<file path="config.mk">
export PLATFORM = asap7
export DESIGN_NAME = input_debounce_pair
export DESIGN_NICKNAME = d
export VERILOG_FILES = /design/src/rtl/input_debounce_pair.sv
export SDC_FILE = /design/constraint.sdc
export NUM_CORES = 1
export LEC_CHECK = 0
export ABC_AREA = 1
export BUFFER_PORTS_ARGS = -buffer_cell BUFx3_ASAP7_75t_R
export CELL_PAD_IN_SITES_DETAIL_PLACEMENT = 1
export CELL_PAD_IN_SITES_GLOBAL_PLACEMENT = 2
export CORE_MARGIN = 2
export CORE_UTILIZATION = 37
export CORNER = TC
export CTS_BUF_LIST = BUFx4_ASAP7_75t_R
export CTS_CLUSTER_DIAMETER = 15
export DETAILED_ROUTE_END_ITERATION = 12
export PLACE_DENSITY = 0.89
export SYNTH_ARGS = -nofsm -noshare
export SYNTH_HDL_FRONTEND = slang
export SYNTH_SLANG_ARGS = --single-unit
</file>
<file path="constraint.sdc">
# times in ps, capacitances in fF
create_clock -name clk -period 170 [get_ports clk]
set_input_delay 34 -clock clk [delete_from_list [all_inputs] [get_ports clk]]
set_output_delay 34 -clock clk [all_outputs]
set_load 3 [all_outputs]
</file>
<file path="src/rtl/input_debounce_pair.sv">
// input_debounce_pair: two-channel synchroniser + counter debouncer with level, edge pulses and a both-stable flag
module input_debounce_pair #(
  parameter int DEBOUNCE_CYCLES = 16,
  parameter bit ACTIVE_LOW = 1'b0,
  localparam int CNT_W = $clog2(DEBOUNCE_CYCLES + 1)
) (
  input  logic clk,
  input  logic rst,
  input  logic a_raw,
  input  logic b_raw,
  output logic a_clean,
  output logic b_clean,
  output logic a_rise,
  output logic a_fall,
  output logic b_rise,
  output logic b_fall,
  output logic stable
);
  typedef enum logic [1:0] {STABLE_LO, CHECK_HI, STABLE_HI, CHECK_LO} state_e;
  localparam logic [CNT_W-1:0] LAST = CNT_W'(DEBOUNCE_CYCLES - 1);
  if (DEBOUNCE_CYCLES < 2) begin : g_bad_param
    $error("DEBOUNCE_CYCLES must be >= 2");
  end
  logic [1:0] raw, x_in, clean, rise, fall, stab;
  logic stable_d, stable_q;
  assign raw = {b_raw, a_raw};
  assign x_in = ACTIVE_LOW ? ~raw : raw;
  for (genvar i = 0; i < 2; i++) begin : g_ch
    state_e state_d, state_q;
    logic [CNT_W-1:0] cnt_d, cnt_q;
    logic s1_d, s1_q, s2_d, s2_q, clean_d, clean_q, rise_d, rise_q, fall_d, fall_q;
    always_comb begin
      s1_d = x_in[i];
      s2_d = s1_q;
      state_d = state_q;
      cnt_d = cnt_q;
      clean_d = clean_q;
      rise_d = 1'b0;
      fall_d = 1'b0;
      case (state_q)
        STABLE_LO: if (s2_q) begin
          state_d = CHECK_HI;
          cnt_d = CNT_W'(1);
        end
        CHECK_HI: if (!s2_q) begin
          state_d = STABLE_LO;
          cnt_d = '0;
        end else if (cnt_q == LAST) begin
          state_d = STABLE_HI;
          clean_d = 1'b1;
          rise_d = 1'b1;
          cnt_d = '0;
        end else cnt_d = cnt_q + 1'b1;
        STABLE_HI: if (!s2_q) begin
          state_d = CHECK_LO;
          cnt_d = CNT_W'(1);
        end
        CHECK_LO: if (s2_q) begin
          state_d = STABLE_HI;
          cnt_d = '0;
        end else if (cnt_q == LAST) begin
          state_d = STABLE_LO;
          clean_d = 1'b0;
          fall_d = 1'b1;
          cnt_d = '0;
        end else cnt_d = cnt_q + 1'b1;
        default: state_d = STABLE_LO;
      endcase
    end
    always_ff @(posedge clk) begin
      if (rst) begin
        s1_q <= 1'b0;
        s2_q <= 1'b0;
        state_q <= STABLE_LO;
        cnt_q <= '0;
        clean_q <= 1'b0;
        rise_q <= 1'b0;
        fall_q <= 1'b0;
      end else begin
        s1_q <= s1_d;
        s2_q <= s2_d;
        state_q <= state_d;
        cnt_q <= cnt_d;
        clean_q <= clean_d;
        rise_q <= rise_d;
        fall_q <= fall_d;
      end
    end
    assign stab[i] = (state_d == STABLE_LO) || (state_d == STABLE_HI);
    assign clean[i] = clean_q;
    assign rise[i] = rise_q;
    assign fall[i] = fall_q;
  end
  // stable is registered from next-state so it lines up with the FSM state it describes
  assign stable_d = &stab;
  always_ff @(posedge clk) begin
    if (rst) stable_q <= 1'b1;
    else stable_q <= stable_d;
  end
  assign a_clean = clean[0];
  assign b_clean = clean[1];
  assign a_rise = rise[0];
  assign a_fall = fall[0];
  assign b_rise = rise[1];
  assign b_fall = fall[1];
  assign stable = stable_q;
endmodule

</file>
# After elaboration in Yosys (flattened, before gate mapping)
# Cells that the tools add are included.
# word_totals
register_bits,25
elab_cells,100
inputBits,4
# classes
mux,38
reduce_logical,17
eq_ne,22
bitwise,6
n_addsub,2
# op_table
operator,count
$mux 5,10
$pmux 5 s4,2
$mux 2,12
$ne 2x2->1 const B,12
$pmux 2 s4,2
$eq 2x2->1 const B,6
$reduce_or 3->1,4
$add 5x1->5 const B,2
$eq 5x4->1 const B,2
$mux 1,10
$reduce_and 5->1,2
$logic_not 2->1,4
$not 1->1,6
$reduce_and 2->1,3
$eq 2x1->1 const B,2
$pmux 1 s2,2
$reduce_bool 2->1,2
$logic_or 1x1->1,2

# Depth between registers and ports, before layout
# Gate-level depths: netlist (run 1).
# depth
word_depth,7
depth_mapped,5
mapped_depth_nobuf,5

# Worst setup path before layout (run 1)
# OpenSTA, ideal clock, no wires.
# synth_path
path_type,flip-flop to flip-flop
from,reg g_ch[0].cnt_q[2]
to,reg g_ch[0].state_q[0]
path_stages_with_launch,6
setup_ps,17.4
setup_slack_ps,-21.5
period_less_slack_ps,191.5
arrival_time_ps,174.0
cell_sequence,DFFHQNx1 -> NOR2x1 -> NAND2x2 -> NOR2x2 -> AOI21x1 -> AND2x2
# synth_between
elab_chain_len,4
word_cells_on_any_way,6
# synth_lines
element,line,source
from (decl),30,"logic [CNT_W-1:0] cnt_d, cnt_q;"
from (signal assigned),83,cnt_q <= cnt_d;
$eq 5x4->1 *,"48, 61",
"$mux 2, on equally long branches","61, 48",
"$mux 2, on equally long branches","58, 45",
$pmux 2 s4 *,40,case (state_q)
to (signal assigned),82,state_q <= state_d;
to (decl),29,"state_e state_d, state_q;"
# Every way passes the cells marked *; elsewhere a longest branch is shown, timed or not.
# A chain may end at the register's enable or synchronous reset.

# Worst setup path after layout (run 1)
# layout_path
from,reg g_ch[0].state_q[1]
to,reg g_ch[0].cnt_q[2]
# layout_between
elab_chain_len,3
word_cells_on_any_way,8
# layout_lines
element,line
$eq 2x2->1 / $logic_not 2->1 (equally long branches),40
$ne 2x2->1 (no source line),-
$reduce_and 2->1 (no source line),-
# Parallel ways exist; a longest one is shown, timed or not.

==> impl_table.tex, run 1 <==
\begin{tabular}{lr}
\hline
Metric & Value \\
\hline
\multicolumn{2}{l}{\textbf{Yosys}} \\
\quad Largest cells by area after synthesis & DFFHQNx1 (41\%), AOI21x1 (7.3\%), NAND3x1 (6.4\%) \\
\quad Sequential fraction of the synthesis area & 41.43\% \\
\quad Mean area per synthesized cell & 0.1343 um2 \\
\quad Cell type with the largest total area after synthesis & DFFHQNx1 \\
\quad Count of synthesis-stage warnings from yosys & 1 \\
\quad Most used flip-flop cell after synthesis & DFFHQNx1 \\
\quad Syn Std Cell Area & 17.60 um2 \\
\quad Synthesized Nets & 135 \\
\quad Post-Synthesis Cells & 131 \\
\quad Number of storage elements in the synthesis netlist & 25 \\
\quad Share of async-settable or async-resettable flops after synthesis & 0\% \\
\quad Area share of the leading cell type in the synthesized netlist & 41.43\% \\
\quad Count of distinct cell types in the synthesized netlist & 22 \\
\multicolumn{2}{l}{\textbf{Worst setup path}} \\
\quad Crit path DAT & 224 ps \\
\quad Worst stage delay on the critical path & 65 ps \\
\quad CP required & 213 ps \\
\quad CP max-delay cell & DFFHQNx1 \\
\quad Crit path kind & flop to flop \\
\quad Critical path peak fanout & 4 \\
\quad Buffers \& Inverters on Critical Path & 0 \\
\quad Critical Path Sink Type & flop \\
\quad Element type at the critical path start & flop \\
\quad Cell family with most CP delay & flip-flops \\
\quad Cells along the critical path & XOR2x2 > NAND2x1 > AO21x1 > AOI21x1 \\
\multicolumn{2}{l}{\textbf{Place}} \\
\quad Final Wtd Congestion & 0.4960 \\
\quad Cell total after placement & 209 \\
\quad Port bufs & 10 \\
\quad HPWL after detailed placement & 254.6 um \\
\quad Post-DP Area & 21.90 um2 \\
\multicolumn{2}{l}{\textbf{Floorplanning}} \\
\quad Row count & 24 \\
\quad Standard cell core area & 44.09 um2 \\
\quad Initial cell density of the core & 39.91\% \\
\quad Area of the die & 118.7 um2 \\
\quad Die X-Extent & 10.90 um \\
\quad I/O pin cnt & 11 \\
\quad Die extent in y & 10.90 um \\
\multicolumn{2}{l}{\textbf{STA}} \\
\quad Max-slew violation count & 0 \\
\quad Upper clock frequency limit & 5536 MHz \\
\quad Endpoints failing hold & 0 \\
\quad RSZ-0062 raised after global routing & true \\
\quad Slew Limit Headroom & 84.25\% \\
\quad Final WS setup & -10.63 ps \\
\quad Final setup TNS & -104.5 ps \\
\quad Transition time of the tightest slew-check pin & 50.40 ps \\
\quad Total of endpoints with negative setup slack in the final report & 21 \\
\quad Worst Hold Margin & 12.64 ps \\
\quad Worst setup skew after layout & 2.734 ps \\
\quad Final critical delay including setup and external delays & 180.6 ps \\
\quad Post-route clock period utilization & 106.3\% \\
\multicolumn{2}{l}{\textbf{Power}} \\
\quad Leakage power & 23.45 nW \\
\quad Pwr per Cell Area & 12680 nW/um2 \\
\quad Total power after layout & 0.2983 mW \\
\quad Max VDD drop & 3346 uV \\
\multicolumn{2}{l}{\textbf{Drt}} \\
\quad ANT nets after route & 0 \\
\quad Number of vias in the routed layout & 1186 \\
\quad Overall routed net length & 319 um \\
\quad Detailed-route vias per instance & 5.342 \\
\quad Number of detailed-routing iterations run before antenna repair & 2 \\
\quad Drt first-iter violations & 3 \\
\quad Mean routed wirelength per cell & 1.437 um \\
\quad Drc violations & 0 \\
\multicolumn{2}{l}{\textbf{GRT}} \\
\quad Maximum number of pins on one net before global-route repair & 14 \\
\quad Global route overflow & 0 \\
\quad Total track usage & 3.368\% \\
\quad First-pass GRT wire length & 529 um \\
\quad Vias in the first global route & 1202 \\
\multicolumn{2}{l}{\textbf{Status}} \\
\quad Violations in the final reports & setup timing \\
\quad Result of the run & finished, violations left \\
\multicolumn{2}{l}{\textbf{CTS}} \\
\quad Clock slew seen by the registers of the worst setup and hold paths & 26 ps \\
\quad Number of levels in the clock H-tree & 1 \\
\quad TritonCTS Buffers & 3 \\
\quad Clock tree from TritonCTS & built \\
\quad Maximum count of clock buffers along a single path & 2 \\
\quad Root buffer cell & BUFx4 \\
\quad Sinks on the clock net & 25 \\
\quad Worst skew pair latency & 54 ps \\
\multicolumn{2}{l}{\textbf{Layout}} \\
\quad Fraction of layout instances using a drive strength above 1 & 44.25\% \\
\quad Final Instance Count excl. Fillers & 222 \\
\quad Most frequent standard cell in the layout excluding fill and tap cells & BUFx3 \\
\quad Commonest non-fill, non-tap cells in the layout & BUFx3 (35), DFFHQNx1 (25), INVx1 (22) \\
\quad Number of antenna diodes & 0 \\
\quad Layout area overhead & 33.64\% \\
\quad Fin area & 23.52 um2 \\
\quad Number of inserted filler cells in the final layout & 309 \\
\quad Net count reported at finish & 179 \\
\multicolumn{2}{l}{\textbf{Worst hold path}} \\
\quad Class of the tightest hold or removal check & input port to flop \\
\multicolumn{2}{l}{\textbf{Flow run}} \\
\quad Max Cap Viol & 0 \\
\hline
\end{tabular}
==> cell type report <==
| class | count | area [um2] | share of cell area (%) |
|---|---|---|---|
| multi-input combinational | 79 | 9.492 | 40.36 |
| clock buffer | 4 | 0.4082 | 1.736 |
| sequential | 25 | 7.290 | 31.00 |
| timing repair buffer | 41 | 3.791 | 16.12 |
| tap | 48 | 1.400 | 5.952 |
| inverter | 25 | 1.137 | 4.836 |
==> routing by layer <==
| metal | global-route usage, % | wire length (um) |
|---|---|---|
| M7 | 0 | 0 |
| M3 | 6.643 | 158 |
| M5 | 0.9547 | 7 |
| M6 | 0 | 0 |
| M4 | 1.428 | 18 |
| M2 | 7.249 | 135 |
==> sequential cells by signal, summed over array words and instances (netlist names) <==
name,cells
g_ch.cnt_q,10
g_ch.state_q,4
g_ch.s1_q,2
g_ch.s2_q,2
a_clean,1
a_fall,1
a_rise,1
b_clean,1
b_fall,1
b_rise,1
stable,1
==> Yosys cell counts (3+ instances only) <==
cell	count
AOI21x1	11
NAND3x1	7
NOR2x1	11
AND3x1	3
NAND2x1	7
AND2x2	3
OAI21x1	5
AND4x1	3
DFFHQNx1	25
NOR2x2	5
OA21x2	8
INVx1	24
AO21x1	3
XOR2x2	3
==> tightest hold or removal path, delay by kind of cell <==
family | cells | cell delay, ps
buffers and inverters | 2 | 31
and+or+nand+nor | 1 | 18
==> metrics by stage <==
stage / worst slack [ps] / util (%)
global placement: -10.32 / 49.67
floorplan: -19.69 / -
global route: -17.68 / 53.34
finish: -10.63 / 53.34
detailed placement: -13.81 / 49.67
CTS: -11.39 / 52.05
==> kinds of logic after synthesis <==
| group | count (synthesis) | share of synthesized area [%] |
|---|---|---|
| buffers and inverters | 27 | 7.125 |
| XOR/XNOR | 5 | 4.557 |
| AO/OA/AOI/OAI | 28 | 17.56 |
| flip-flops | 25 | 41.43 |
| AND/OR/NAND/NOR | 46 | 29.33 |
==> path summary, 6_finish.rpt <==
check	startpoint	end	slack (ps)	depth (start not counted)
min	b_raw	g_ch[1].s1_q	13	3
min reg2reg	g_ch[0].s1_q	g_ch[0].s2_q	47	1
max	g_ch[0].state_q[1]	g_ch[0].cnt_q[2]	-11	4
max reg2reg	g_ch[0].state_q[1]	g_ch[0].cnt_q[2]	-11	4
==> report_power, final <==
part	switching [mW]	leakage, nW	internal (mW)	total (mW)
logic	0.0134	17.5	0.0119	0.0254
registers	0.00213	5.51	0.176	0.178
clock network	0.0527	0.477	0.0426	0.0953
==> timing repair <==
item | CTS | global route
resized for setup | 2 | 3
setup endpoints to repair | 23 | 26
pin swaps | 8 | 14
setup buffers | 4 | 3
endpoints found under the hold margin | 2 | 0
hold buffers | 2 | 0
Power figures use the tool's default switching activity.
==> run 2, diff against run 1 <==
--- a/config.mk
+++ b/config.mk
@@ -6,15 +6,15 @@
 export NUM_CORES = 1
 export LEC_CHECK = 0
 export ABC_AREA = 1
-export BUFFER_PORTS_ARGS = -buffer_cell BUFx3_ASAP7_75t_R
 export CELL_PAD_IN_SITES_DETAIL_PLACEMENT = 1
 export CELL_PAD_IN_SITES_GLOBAL_PLACEMENT = 2
 export CORE_MARGIN = 2
-export CORE_UTILIZATION = 37
+export CORE_UTILIZATION = 39
 export CORNER = TC
 export CTS_BUF_LIST = BUFx4_ASAP7_75t_R
 export CTS_CLUSTER_DIAMETER = 15
 export DETAILED_ROUTE_END_ITERATION = 12
+export DONT_BUFFER_PORTS = 1
 export PLACE_DENSITY = 0.89
 export SYNTH_ARGS = -nofsm -noshare
 export SYNTH_HDL_FRONTEND = slang
==> constraint.sdc (replaced) <==
# times in ps, capacitances in fF
create_clock -name clk -period 170 [get_ports clk]
set_input_delay 34 -clock clk [delete_from_list [all_inputs] [get_ports clk]]
set_output_delay 34 -clock clk [all_outputs]
set_load 0.5 [all_outputs]
==> run 2 against run 1 <==
Compared with the run above: the flow finishes with violations (hold timing, setup timing); setup slack worse by 0.25 ps; global-route usage is 0.33 points higher; sequential share of layout area is 1.2 points higher; first-iteration DRC count grew to 3.0 times the previous value; sequential power hardly changed; worst hold slack worse by 44 ps; clock skew is 0.062 ps lower; non-clock buffer count is 5 lower; flip-flop and latch count stayed put; die area is 3.3% lower.
==> impl_table.tex, run 2 (synthesis results as in run 1) <==
\begin{tabular}{lr}
\hline
Metric & Value \\
\hline
\multicolumn{2}{l}{\textbf{Drt}} \\
\quad Detailed-route vias per instance & 5.401 (was 5.342) \\
\quad Overall routed net length & 324 um (was 319 um) \\
\quad Drc violations & 0 (unchanged) \\
\quad Mean routed wirelength per cell & 1.493 um (was 1.437 um) \\
\quad Number of detailed-routing iterations run before antenna repair & 2 (unchanged) \\
\quad ANT nets after route & 0 (unchanged) \\
\quad Number of vias in the routed layout & 1172 (was 1186) \\
\quad Drt first-iter violations & 9 (was 3) \\
\multicolumn{2}{l}{\textbf{Status}} \\
\quad Violations in the final reports & hold timing, setup timing (was setup timing) \\
\quad Result of the run & finished, violations left (unchanged) \\
\multicolumn{2}{l}{\textbf{GRT}} \\
\quad Global route overflow & 0 (unchanged) \\
\quad Vias in the first global route & 1225 (was 1202) \\
\quad First-pass GRT wire length & 532 um (was 529 um) \\
\quad Total track usage & 3.693\% (was 3.368\%) \\
\quad Maximum number of pins on one net before global-route repair & 14 (unchanged) \\
\multicolumn{2}{l}{\textbf{Place}} \\
\quad Cell total after placement & 199 (was 209) \\
\quad Final Wtd Congestion & 0.4942 (was 0.4960) \\
\quad Port bufs & 0 (was 10) \\
\quad HPWL after detailed placement & 256.2 um (was 254.6 um) \\
\multicolumn{2}{l}{\textbf{Worst setup path}} \\
\quad CP required & 216 ps (was 213 ps) \\
\quad Startpoint of the lowest-slack register-to-register path & g\_ch[1].s2\_q (was g\_ch[0].state\_q[1]) \\
\quad CP max-delay cell & DFFHQNx1 (unchanged) \\
\quad Worst stage delay on the critical path & 68 ps (was 65 ps) \\
\quad Slack of the worst reg-to-reg path & -11 ps (about the same) \\
\quad Crit path to & g\_ch[1].cnt\_q[1] (was g\_ch[0].cnt\_q[2]) \\
\quad R2r worst-path depth & 3 (was 4) \\
\quad Crit path kind & flop to flop (unchanged) \\
\quad Critical Path Sink Type & flop (unchanged) \\
\quad Crit path DAT & 227 ps (was 224 ps) \\
\quad Cells along the critical path & XOR2x2 > AND3x1 > OA21x2 (was XOR2x2 > NAND2x1 > AO21x1 > AOI21x1) \\
\quad Capture instance of the worst register-to-register path & g\_ch[1].cnt\_q[1] (was g\_ch[0].cnt\_q[2]) \\
\quad Origin of the worst setup path & g\_ch[1].s2\_q (was g\_ch[0].state\_q[1]) \\
\quad Critical path peak fanout & 5 (was 4) \\
\quad Element type at the critical path start & flop (unchanged) \\
\multicolumn{2}{l}{\textbf{Worst hold path}} \\
\quad Hold-critical path depth & 1 (was 3) \\
\quad Start point of the worst hold path & rst (was b\_raw) \\
\quad Class of the tightest hold or removal check & input port to flop (unchanged) \\
\multicolumn{2}{l}{\textbf{CTS}} \\
\quad Root buffer cell & BUFx4 (unchanged) \\
\quad Sinks on the clock net & 25 (unchanged) \\
\quad Clock tree from TritonCTS & built (unchanged) \\
\quad Maximum count of clock buffers along a single path & 2 (unchanged) \\
\quad Number of levels in the clock H-tree & 1 (unchanged) \\
\quad Worst skew pair latency & 54 ps (about the same) \\
\quad Clock slew seen by the registers of the worst setup and hold paths & 26 ps (about the same) \\
\quad Hold-fix buffers at CTS & 8 (was 2) \\
\quad TritonCTS Buffers & 3 (unchanged) \\
\multicolumn{2}{l}{\textbf{Layout}} \\
\quad Area occupied by multi-input gates & 9.346 um2 (was 9.492 um2) \\
\quad Fraction of layout instances using a drive strength above 1 & 42.60\% (was 44.25\%) \\
\quad Most frequent standard cell in the layout excluding fill and tap cells & BUFx3 (unchanged) \\
\quad Max FFs per register & 10 (unchanged) \\
\quad Layout area overhead & 28.83\% (was 33.64\%) \\
\quad Net count reported at finish & 174 (was 179) \\
\quad Top flop regs & g\_ch.cnt\_q: 10 flops, g\_ch.state\_q: 4 flops (unchanged) \\
\quad Final Instance Count excl. Fillers & 217 (was 222) \\
\quad Number of inserted filler cells in the final layout & 315 (was 309) \\
\quad Register with the most flip-flops & g\_ch.cnt\_q (unchanged) \\
\quad Commonest non-fill, non-tap cells in the layout & BUFx3 (27), DFFHQNx1 (25), INVx1 (22) (was BUFx3 (35), DFFHQNx1 (25), INVx1 (22)) \\
\quad Number of antenna diodes & 0 (unchanged) \\
\quad Area taken by flip-flops and latches & 7.290 um2 (unchanged) \\
\multicolumn{2}{l}{\textbf{Power}} \\
\quad Leakage power & 21.68 nW (was 23.45 nW) \\
\quad Total power after layout & 0.2958 mW (was 0.2983 mW) \\
\quad Pwr per Cell Area & 13050 nW/um2 (was 12680 nW/um2) \\
\quad Sw frac & 22.40\% (was 22.86\%) \\
\quad Part of the total power dissipated in the clock network & 32.2\% (was 31.9\%) \\
\quad Max VDD drop & 2981 uV (was 3346 uV) \\
\quad Part of the power in registers & 60.1\% (was 59.6\%) \\
\quad Fraction of power consumed by combinational cells & 7.7\% (was 8.5\%) \\
\quad Internal power contribution & 0.2295 mW (was 0.2301 mW) \\
\quad Net switching power of the design & 0.06626 mW (was 0.06818 mW) \\
\multicolumn{2}{l}{\textbf{Floorplanning}} \\
\quad I/O pin cnt & 11 (unchanged) \\
\quad Die X-Extent & 10.72 um (was 10.90 um) \\
\quad Die extent in y & 10.72 um (was 10.90 um) \\
\quad Area of the die & 114.9 um2 (was 118.7 um2) \\
\quad Row count & 24 (unchanged) \\
\quad Initial cell density of the core & 40.89\% (was 39.91\%) \\
\quad Standard cell core area & 43.04 um2 (was 44.09 um2) \\
\multicolumn{2}{l}{\textbf{Flow run}} \\
\quad Max Cap Viol & 0 (unchanged) \\
\multicolumn{2}{l}{\textbf{STA}} \\
\quad Upper clock frequency limit & 5528 MHz (was 5536 MHz) \\
\quad Endpoints failing hold & 9 (was 0) \\
\quad Worst setup skew after layout & 2.672 ps (was 2.734 ps) \\
\quad Final critical delay including setup and external delays & 180.9 ps (was 180.6 ps) \\
\quad Total of endpoints with negative setup slack in the final report & 15 (was 21) \\
\quad Transition time of the tightest slew-check pin & 45.25 ps (was 50.40 ps) \\
\quad Final setup TNS & -79.20 ps (was -104.5 ps) \\
\quad Worst Hold Margin & -31.09 ps (was 12.64 ps) \\
\quad Post-route clock period utilization & 106.4\% (was 106.3\%) \\
\quad RSZ-0062 raised after global routing & true (unchanged) \\
\quad Final WS setup & -10.88 ps (was -10.63 ps) \\
\quad Slew Limit Headroom & 85.86\% (was 84.25\%) \\
\quad Max-slew violation count & 0 (unchanged) \\
\hline
\end{tabular}
-- run 2: cell types whose count changed in the layout (fill, tap and decap cells not counted), sizes merged --
cell	delta
BUF	-5
-- run 2: what timing repair did --
action | 4_1_cts | 5_1_grt
setup buffers | 4 | 2
endpoints found under the setup margin | 16 | 18
resized for setup | 2 | 2
pin swaps | 15 | 10
hold endpoints to repair | 13 | 9
-- run 2: through the flow --
step / cell area (um2) / setup WS, ps / util [%]
2_1_floorplan: 17.73 / -19.69 / -
3_3_place_gp: 20.97 / -14.62 / 48.71
3_5_place_dp: 20.97 / -20.69 / 48.71
4_1_cts: 22.42 / -10.15 / 52.10
5_1_grt: 22.67 / -16.48 / 52.68
6_report: 22.67 / -10.88 / 52.68
-- run 2: worst min-delay path by stage --
stage / to / slack [ps]
after detailed placement: g_ch[1].cnt_q[3] / 31
final: g_ch[0].cnt_q[3] / -31
after global routing: g_ch[0].cnt_q[3] / -33
after floorplan: g_ch[0].s1_q / 41
after CTS: g_ch[0].cnt_q[3] / -31
after global placement: g_ch[1].cnt_q[3] / 31
-- run 2: per-layer routing --
metal / wire length (um) / track usage, %
M4: 22 / 1.683
M6: 0 / 0
M5: 8 / 1.216
M7: 0 / 0
M3: 174 / 8.267
M2: 118 / 6.612
-- run 2: worst max-delay path, delay by kind of cell, from the launching register on --
family          cells  cell delay [ps]
simple gates        1               29
flops               1               68
xor+xnor            1               54
compound gates      1               21
-- run 2: layout make-up --
class / instances / area share, %
Sequential cell: 25 / 32.15
Tap cell: 48 / 6.174
Clock buffer: 4 / 1.801
Inverter: 25 / 5.016
Timing Repair Buffer: 36 / 13.63
Multi-Input combinational cell: 79 / 41.22
-- run 2: power by group through the flow --
| stage | Clock (mW) | Combinational, mW | Sequential [mW] |
|---|---|---|---|
| detailed placement | 0 | 0.0185 | 0.185 |
| global placement | 0 | 0.0181 | 0.185 |
| CTS | 0.0960 | 0.0223 | 0.178 |
| floorplan | 0 | 0.0151 | 0.186 |
| finish | 0.0954 | 0.0227 | 0.178 |
| global route | 0.101 | 0.0237 | 0.178 |
